**src/rtl/uart_rx_fifo.sv**
```systemverilog
// Receive-side byte FIFO with first-word-fall-through read port, fill flags and sticky overflow.
// Optional idle timeout is built only when UART_RX_FIFO_TIMEOUT_EN is defined.
module uart_rx_fifo #(
  parameter int unsigned DATA_W       = 8,
  parameter int unsigned DEPTH_LOG2   = 4,
  parameter int unsigned AFULL_THRESH = 12
`ifdef UART_RX_FIFO_TIMEOUT_EN
  ,
  parameter int unsigned TIMEOUT_CYC  = 1024
`endif
) (
  input  logic              clk_i,
  input  logic              rstb_i,
  input  logic [DATA_W-1:0] wr_data_i,
  input  logic              wr_valid_i,
  output logic [DATA_W-1:0] rd_data_o,
  output logic              rd_valid_o,
  input  logic              rd_ready_i,
  output logic [DEPTH_LOG2:0] count_o,
  output logic              empty_o,
  output logic              full_o,
  output logic              afull_o,
  output logic              overflow_o,
  input  logic              ovf_clr_i,
  output logic              timeout_o
);

  localparam int unsigned PtrW  = DEPTH_LOG2;
  localparam int unsigned CntW  = DEPTH_LOG2 + 1;
  localparam int unsigned Depth = 1 << DEPTH_LOG2;
  localparam logic [CntW-1:0] DepthCnt = CntW'(Depth);
  localparam logic [CntW-1:0] AfullCnt = CntW'(AFULL_THRESH);

  logic [DATA_W-1:0] mem_q [Depth];
  logic [PtrW-1:0]   wr_ptr_q, wr_ptr_d;
  logic [PtrW-1:0]   rd_ptr_q, rd_ptr_d;
  logic [CntW-1:0]   count_q, count_d;
  logic              empty_q, full_q, afull_q, ovf_q, ovf_d;
  logic              push, pop, drop;

  assign pop  = ~empty_q & rd_ready_i;
  // A pop frees the slot this edge, so a full FIFO can still take a write alongside it.
  assign push = wr_valid_i & (~full_q | pop);
  assign drop = wr_valid_i & full_q & ~pop;

  always_comb begin
    wr_ptr_d = wr_ptr_q;
    rd_ptr_d = rd_ptr_q;
    count_d  = count_q;
    ovf_d    = ovf_q;
    if (push) wr_ptr_d = wr_ptr_q + PtrW'(1);
    if (pop)  rd_ptr_d = rd_ptr_q + PtrW'(1);
    if (push && !pop)      count_d = count_q + CntW'(1);
    else if (pop && !push) count_d = count_q - CntW'(1);
    if (ovf_clr_i) ovf_d = 1'b0;
    if (drop)      ovf_d = 1'b1;
  end

  always_ff @(posedge clk_i) begin
    if (rstb_i) begin
      wr_ptr_q <= '0;
      rd_ptr_q <= '0;
      count_q  <= '0;
      empty_q  <= 1'b1;
      full_q   <= 1'b0;
      afull_q  <= 1'b0;
      ovf_q    <= 1'b0;
    end else begin
      wr_ptr_q <= wr_ptr_d;
      rd_ptr_q <= rd_ptr_d;
      count_q  <= count_d;
      empty_q  <= (count_d == '0);
      full_q   <= (count_d == DepthCnt);
      afull_q  <= (count_d >= AfullCnt);
      ovf_q    <= ovf_d;
    end
  end

  always_ff @(posedge clk_i) begin
    if (push && !rstb_i) mem_q[wr_ptr_q] <= wr_data_i;
  end

  assign rd_data_o  = mem_q[rd_ptr_q];
  assign rd_valid_o = ~empty_q;
  assign count_o    = count_q;
  assign empty_o    = empty_q;
  assign full_o     = full_q;
  assign afull_o    = afull_q;
  assign overflow_o = ovf_q;

`ifdef UART_RX_FIFO_TIMEOUT_EN
  localparam int unsigned IdleW = $clog2(TIMEOUT_CYC + 1);
  localparam logic [IdleW-1:0] IdleMax = IdleW'(TIMEOUT_CYC);

  logic [IdleW-1:0] idle_q, idle_d;

  always_comb begin
    idle_d = idle_q;
    if (push || count_d == '0) idle_d = '0;
    else if (idle_q != IdleMax) idle_d = idle_q + IdleW'(1);
  end

  always_ff @(posedge clk_i) begin
    if (rstb_i) idle_q <= '0;
    else        idle_q <= idle_d;
  end

  assign timeout_o = ~empty_q & (idle_q == IdleMax);
`else
  assign timeout_o = 1'b0;
`endif

endmodule

```
**config.mk**
```make
export PLATFORM = ihp-sg13g2
export DESIGN_NAME = uart_rx_fifo
export DESIGN_NICKNAME = d
export VERILOG_FILES = /design/src/rtl/uart_rx_fifo.sv
export SDC_FILE = /design/constraint.sdc
export NUM_CORES = 1
export LEC_CHECK = 0
export BUFFER_PORTS_ARGS = -buffer_cell sg13g2_buf_2
export CAP_MARGIN = 20
export CELL_PAD_IN_SITES_DETAIL_PLACEMENT = 1
export CELL_PAD_IN_SITES_GLOBAL_PLACEMENT = 2
export CORE_AREA = 18 18 187 190
export DETAILED_ROUTE_END_ITERATION = 10
export DIE_AREA = 0 0 205 208
export HOLD_SLACK_MARGIN = 0.15
export PLACE_DENSITY = 0.8
export SLEW_MARGIN = 15
export SYNTH_ARGS = -nofsm -noshare
export SYNTH_HDL_FRONTEND = slang
export SYNTH_SLANG_ARGS = --single-unit
```
**constraint.sdc**
```tcl
create_clock -name clk_i -period 1.35 [get_ports clk_i]
set_input_delay 0.135 -clock clk_i [delete_from_list [all_inputs] [get_ports clk_i]]
set_output_delay 0.135 -clock clk_i [all_outputs]
set_load 0.005 [all_outputs]
```
==> results.cfg, run 1 <==
[run_status]
outcome = finished, violations left
failed_checks = max-fanout violations, negative setup slack

[place]
place_inst = 690
dp_worst_setup_slack_ps = -44.51
port_buffers = 30
gp_congestion = 0.4817
dp_hpwl_um = 16990

[clock_tree]
tritoncts = done
htreeDepth = 5
cts_root_buffer = buf_8
clk_path_buf_depth = 3
cts_sinks = 149
clkLatencyLatePin_ps = 370
cts.clk_slew.worst_paths_ps = 20
cts_made_buffers = 49

[worst_setup_path]
ff2ff_setup_slack_ps = 50
cp_max_fo = 6
r2r-end = mem_q[9][0]$_DFFE_PP_
end_kind = output port
cp.arrival_ps = 1300
crit_required_ps = 1220
endpoint = rd_data_o[1]
cp_slowest_cell = mux4_1
critPathMaxStageDelay_ps = 230
path_delay_family = buffers and inverters
reg2reg_depth = 8
path_class = reg2out
r2r_start = empty_o$_SDFF_PP1_
crit_cells = 6
cp_num_buf_inv = 3
start_kind = flop
path_cells = buf_16 -> buf_4 -> mux4_1 -> a22oi_1 -> nand2_1 -> buf_2

[layout]
areaGrowthSynthToFinish_pct = 28.04
drive_gt1_frac = 0.1714
nets = 774
instances_no_fill = 770
diodes = 0
nFillCells = 1657
final_util = 0.5649

[logic_synthesis]
ys.flop_type = dfrbpq_1
post-synth-top-count-cell = dfrbpq_1
synth_warnings = 1
syn_inst = 493
synth.distinct_cells = 30
synth-seq-cells = 149
yosys.area.top_type = dfrbpq_1
synth_area_leaders = dfrbpq_1, mux2_1, mux4_1, buf_4, buf_1
yosysTopAreaCellShare = 0.5774
syn_area_per_cell_um2 = 25.64
yosys-top-cells-count = dfrbpq_1, mux2_1, buf_1, mux4_1, nand2_1
ys_seq_area_frac = 0.5774
netlist_area_um2 = 12640

[grt]
grtUsageTotal = 0.07684
grt_max_degree = 17
antenna_found_initial = 0
grt_pass1_wl_um = 36630
grt_remaining_overflow = 0
grt_pass1_vias = 4976

[detailed_routing]
wl_per_cell_um = 30.29
wl_metal2_um = 13120
drtIter0Drc = 181
vias_per_cell = 5.782
vias = 4452
wl_metal3_um = 10020
drtAntennaViolNets = 0
routed_wl_um = 23330
drc = 0
drt_first_pass_iters = 4
wl_metal4_um = 186

[timing]
drv_fanout = 1
drv_slew = 0
setup_tns_ps = -646.0
hold_viol = 0
worst_pin_slew_ps = 285.5
skew_ps = 6.018
timing.final.ws_setup_ps = -89.04
slew_headroom = 0.8861
finalCriticalPeriod_ps = 1439
final-setup-viol-count = 8
period_share = 1.066
fmax_mhz = 694.9
grt_setup_unrepaired = yes

[floorplan]
num_rows = 45
die_area_um2 = 42640
die_x_um = 205
core_area_um2 = 28660
start_util = 0.4412
n_tap_cell = 0
die_h_um = 208
io_pins = 32

[power]
worst_ir_drop_vdd_uv = 7700
intPower_uw = 10550
p_per_area_nw_per_um2 = 780.6
clockPowerShare = 0.402
swShare = 0.1653
combPwrFrac = 0.076
total_leakage_power_uw = 0.8380
switchingPower_uw = 2089
p_seq_frac = 0.522

[hold_path]
hold_class = in2reg

[run]
maxCapViolCount = 0
how the worst min path moves through the flow:
stage | slack, ps | to | start | cells past startpoint
global placement | 290 | overflow_o$_SDFFE_PP0P_ | overflow_o$_SDFFE_PP0P_ | 2
detailed placement | 310 | mem_q[2][3]$_DFFE_PP_ | mem_q[2][3]$_DFFE_PP_ | 1
floorplan | 270 | overflow_o$_SDFFE_PP0P_ | ovf_clr_i | 2
global route | 170 | mem_q[8][4]$_DFFE_PP_ | wr_data_i[4] | 3
finish | 180 | mem_q[13][4]$_DFFE_PP_ | wr_data_i[4] | 3
CTS | 170 | mem_q[12][4]$_DFFE_PP_ | wr_data_i[4] | 3
metal layers:
metal	part of all wire	track usage
Metal5	0	0
Metal4	0.0080	0.0009588
Metal3	0.43	0.1163
Metal2	0.56	0.2006
kinds of logic after synthesis:
group                     Yosys count  share of synthesized area
xor gates and xnor gates           12                    0.01378
and+or+nand+nor                    78                    0.05468
muxes                             162                     0.2830
buffers and inverters              61                    0.04564
AOI/OAI and AO/OA                  29                    0.02435
other                               2                   0.001148
DFF                               149                     0.5774
worst min-delay path: cells and delay by family:
family	cells	cell delay, ps
buf+inv	2	230
mux	1	150
timing repair:
action / CTS / global route
endpoints found under the hold margin: 79 / 0
endpoints found under the setup margin: 8 / 85
pin swaps: 7 / 5
setup buffers: 6 / 3
hold buffers: 11 / 0
gates cloned: 0 / 0
resized for setup: 23 / 26
flip-flops by register name (all words and copies together) (netlist names), named ones only:
name,flops
empty_o,1
mem_q,128
rd_ptr_q,4
afull_o,1
overflow_o,1
full_o,1
wr_ptr_q,4
count_o,5
power by group through the flow:
stage | clock [uW] | sequential (uW) | combinational [uW]
3_5_place_dp | 0 | 6650 | 898
2_1_floorplan | 0 | 6590 | 653
6_report | 5080 | 6600 | 957
5_1_grt | 5340 | 6620 | 1050
3_3_place_gp | 0 | 6630 | 881
4_1_cts | 5130 | 6600 | 950
stage by stage:
stage                     cell area, um2  hold WS (ps)  power, uW
after floorplan                    13720         270.3       7239
after global placement             14060         291.5       7515
after detailed placement           14060         309.4       7546
after CTS                          16020         171.5      12680
after global routing               16190         170.9      13020
final                              16190         179.6      12640
layout by cell type (no fill, tap or decap), types with 17 or more instances in the layout:
cell type  instances
tiehi            149
dfrbpq_1         146
mux2_1           130
buf_2             45
buf_1             45
buf_8             42
mux4_1            32
nor2_1            21
buf_16            19
inv_1             18
a22oi_1           17
area by class of cell:
class / instances / area (um2) / area share
clock buffers: 49 / 1504 / 0.09292
inverters: 7 / 38.10 / 0.002354
repair buffers: 123 / 1408 / 0.08698
multi-input cells: 281 / 4785 / 0.2956
clock inverters: 11 / 59.88 / 0.003699
flip-flops and latches: 149 / 7305 / 0.4512
tie cells: 150 / 1089 / 0.06725
No activity file was read; power rests on OpenSTA's default activity.
==> run 2, diff against run 1 <==
- BUFFER_PORTS_ARGS: -buffer_cell sg13g2_buf_2 -> -buffer_cell sg13g2_buf_4
- CORE_AREA: 18 18 187 190 -> 18 18 185 188
- DIE_AREA: 0 0 205 208 -> 0 0 203 206
- GPL_TIMING_DRIVEN: not set -> 0
- PLACE_DENSITY: 0.8 -> 0.82
==> results.cfg, run 2 (synthesis gave the netlist of run 1 again) <==
[run_status]
outcome = finished, violations left
failed_checks = max-fanout violations, negative setup slack

[grt]
grtUsageTotal = 0.08428
grt_pass1_wl_um = 38200
antenna_found_initial = 0
grt_remaining_overflow = 0
grt_pass1_vias = 4937
grt_max_degree = 17

[power]
p_per_area_nw_per_um2 = 782.1
total_leakage_power_uw = 0.7748
worst_ir_drop_vdd_uv = 19680

[timing]
hold_viol = 0
worst_pin_slew_ps = 346.0
finalCriticalPeriod_ps = 1479
slew_headroom = 0.8620
final-setup-viol-count = 8
drv_fanout = 1
fmax_mhz = 676.3
grt_setup_unrepaired = yes
period_share = 1.095
skew_ps = 5.548
drv_slew = 0
timing.final.ws_setup_ps = -128.5

[detailed_routing]
wl_metal2_um = 13690
top_layer = Metal4
drtAntennaViolNets = 0
wl_metal3_um = 11570
wl_per_cell_um = 33.49
drt_first_pass_iters = 4
vias = 4341
vias_per_cell = 5.689
routed_wl_um = 25550
drc = 0
wl_metal4_um = 286
drtIter0Drc = 105

[clock_tree]
cts_root_buffer = buf_8
cts.clk_slew.worst_paths_ps = 20
tritoncts = done
clk_path_buf_depth = 3
cts_made_buffers = 49
clkLatencyLatePin_ps = 370
htreeDepth = 5
cts_sinks = 149

[hold_path]
hold_path_depth = 6
hold_class = in2reg
hp-start = rd_ready_i
worst_hold_path.endpoint = full_o$_SDFF_PP0_

[place]
place_area_um2 = 14150
dp_hpwl_um = 17230
gp_congestion = 0.4905
port_buffers = 21
dp_worst_setup_slack_ps = -433.4

[worst_setup_path]
ff2ff_setup_slack_ps = 50
end_kind = output port
path_class = reg2out
start_kind = flop
r2r_start = empty_o$_SDFF_PP1_
cp.arrival_ps = 1340
cp_max_fo = 8
crit_required_ps = 1220
r2r-end = mem_q[13][5]$_DFFE_PP_
reg2reg_depth = 9

[layout]
nets = 767
ff_latch_area_um2 = 7307
multi_input_area_um2 = 4770
drive_gt1_frac = 0.1586
top_register = mem_q
largest_reg_flops = 128
nFillCells = 1573
layout_commonest_cell = tiehi
diodes = 0
mostFrequentLayoutCells = tiehi, dfrbpq_1, mux2_1, buf_8, buf_1
areaGrowthSynthToFinish_pct = 29.10
final_area_um2 = 16320

[floorplan]
num_rows = 44
core_area_um2 = 27700
start_util = 0.4564
n_tap_cell = 0
die_x_um = 203
die_area_um2 = 41820
die_h_um = 206
io_pins = 32

[run]
maxCapViolCount = 0
-- run 2: changes by cell type in the layout (fill, tap and decap cells not counted), sizes merged --
cell,delta
buf,-9
dlygate4sd3,+2
-- run 2: worst max-delay path by stage --
stage,slack [ps],from,to,cells past startpoint
after CTS,-190,flop,rd_data_o[7],6
after detailed placement,-430,flop,rd_data_o[7],7
after floorplan,260,empty_o$_SDFF_PP1_,mem_q[15][0]$_DFFE_PP_,8
final,-130,flop,rd_data_o[7],6
after global placement,-120,flop,rd_data_o[7],6
after global routing,-240,flop,rd_data_o[2],6
-- run 2: power by group --
group / internal (uW) / switching, uW
clock network: 3540 / 1580
logic: 629 / 425
registers: 6460 / 139
-- run 2: routing by layer --
metal / vias to the layer above / track usage
Metal5: - / 0
Metal4: 0 / 0
Metal3: 34 / 0.1361
Metal2: 1992 / 0.2099
Metal1: 2315 / -
-- run 2: through the flow --
stage	total power (uW)	utilization	setup TNS, ps	instances	hold slack [ps]
5_1_grt	13140	0.5892	-1984	763	260.8
4_1_cts	12800	0.5849	-1253	757	181.8
6_report	12770	0.5892	-776.5	763	263.9
3_5_place_dp	7600	0.5109	-2993	680	309.3
2_1_floorplan	7239	-	0	641	270.3
3_3_place_gp	7545	0.5062	-472.7	662	292.5
-- run 2: area by class of cell --
type	count	share of cell area
sequential	149	0.4476
inverter	7	0.002334
clock buffer	49	0.09215
multi-input combinational	281	0.2922
timing repair buffer	64	0.05803
tie	150	0.06670
buffer	52	0.03724
clock inverter	11	0.003668
-- run 2: worst max-delay path, stage by stage, from the launching register on --
cell and delay (ps):
dfrbpq_2 220, buf_2 140, buf_8 130, mux4_1 140, a22oi_1 140, nand2_2 110
buf_4 90
-- run 2: repair_timing --
item / 4_1_cts / 5_1_grt
hold endpoints to repair: 58 / 0
setup buffers: 6 / 6
pin swaps: 1 / 5
hold buffers: 13 / 0
gates resized for setup: 38 / 9
endpoints found under the setup margin: 8 / 70
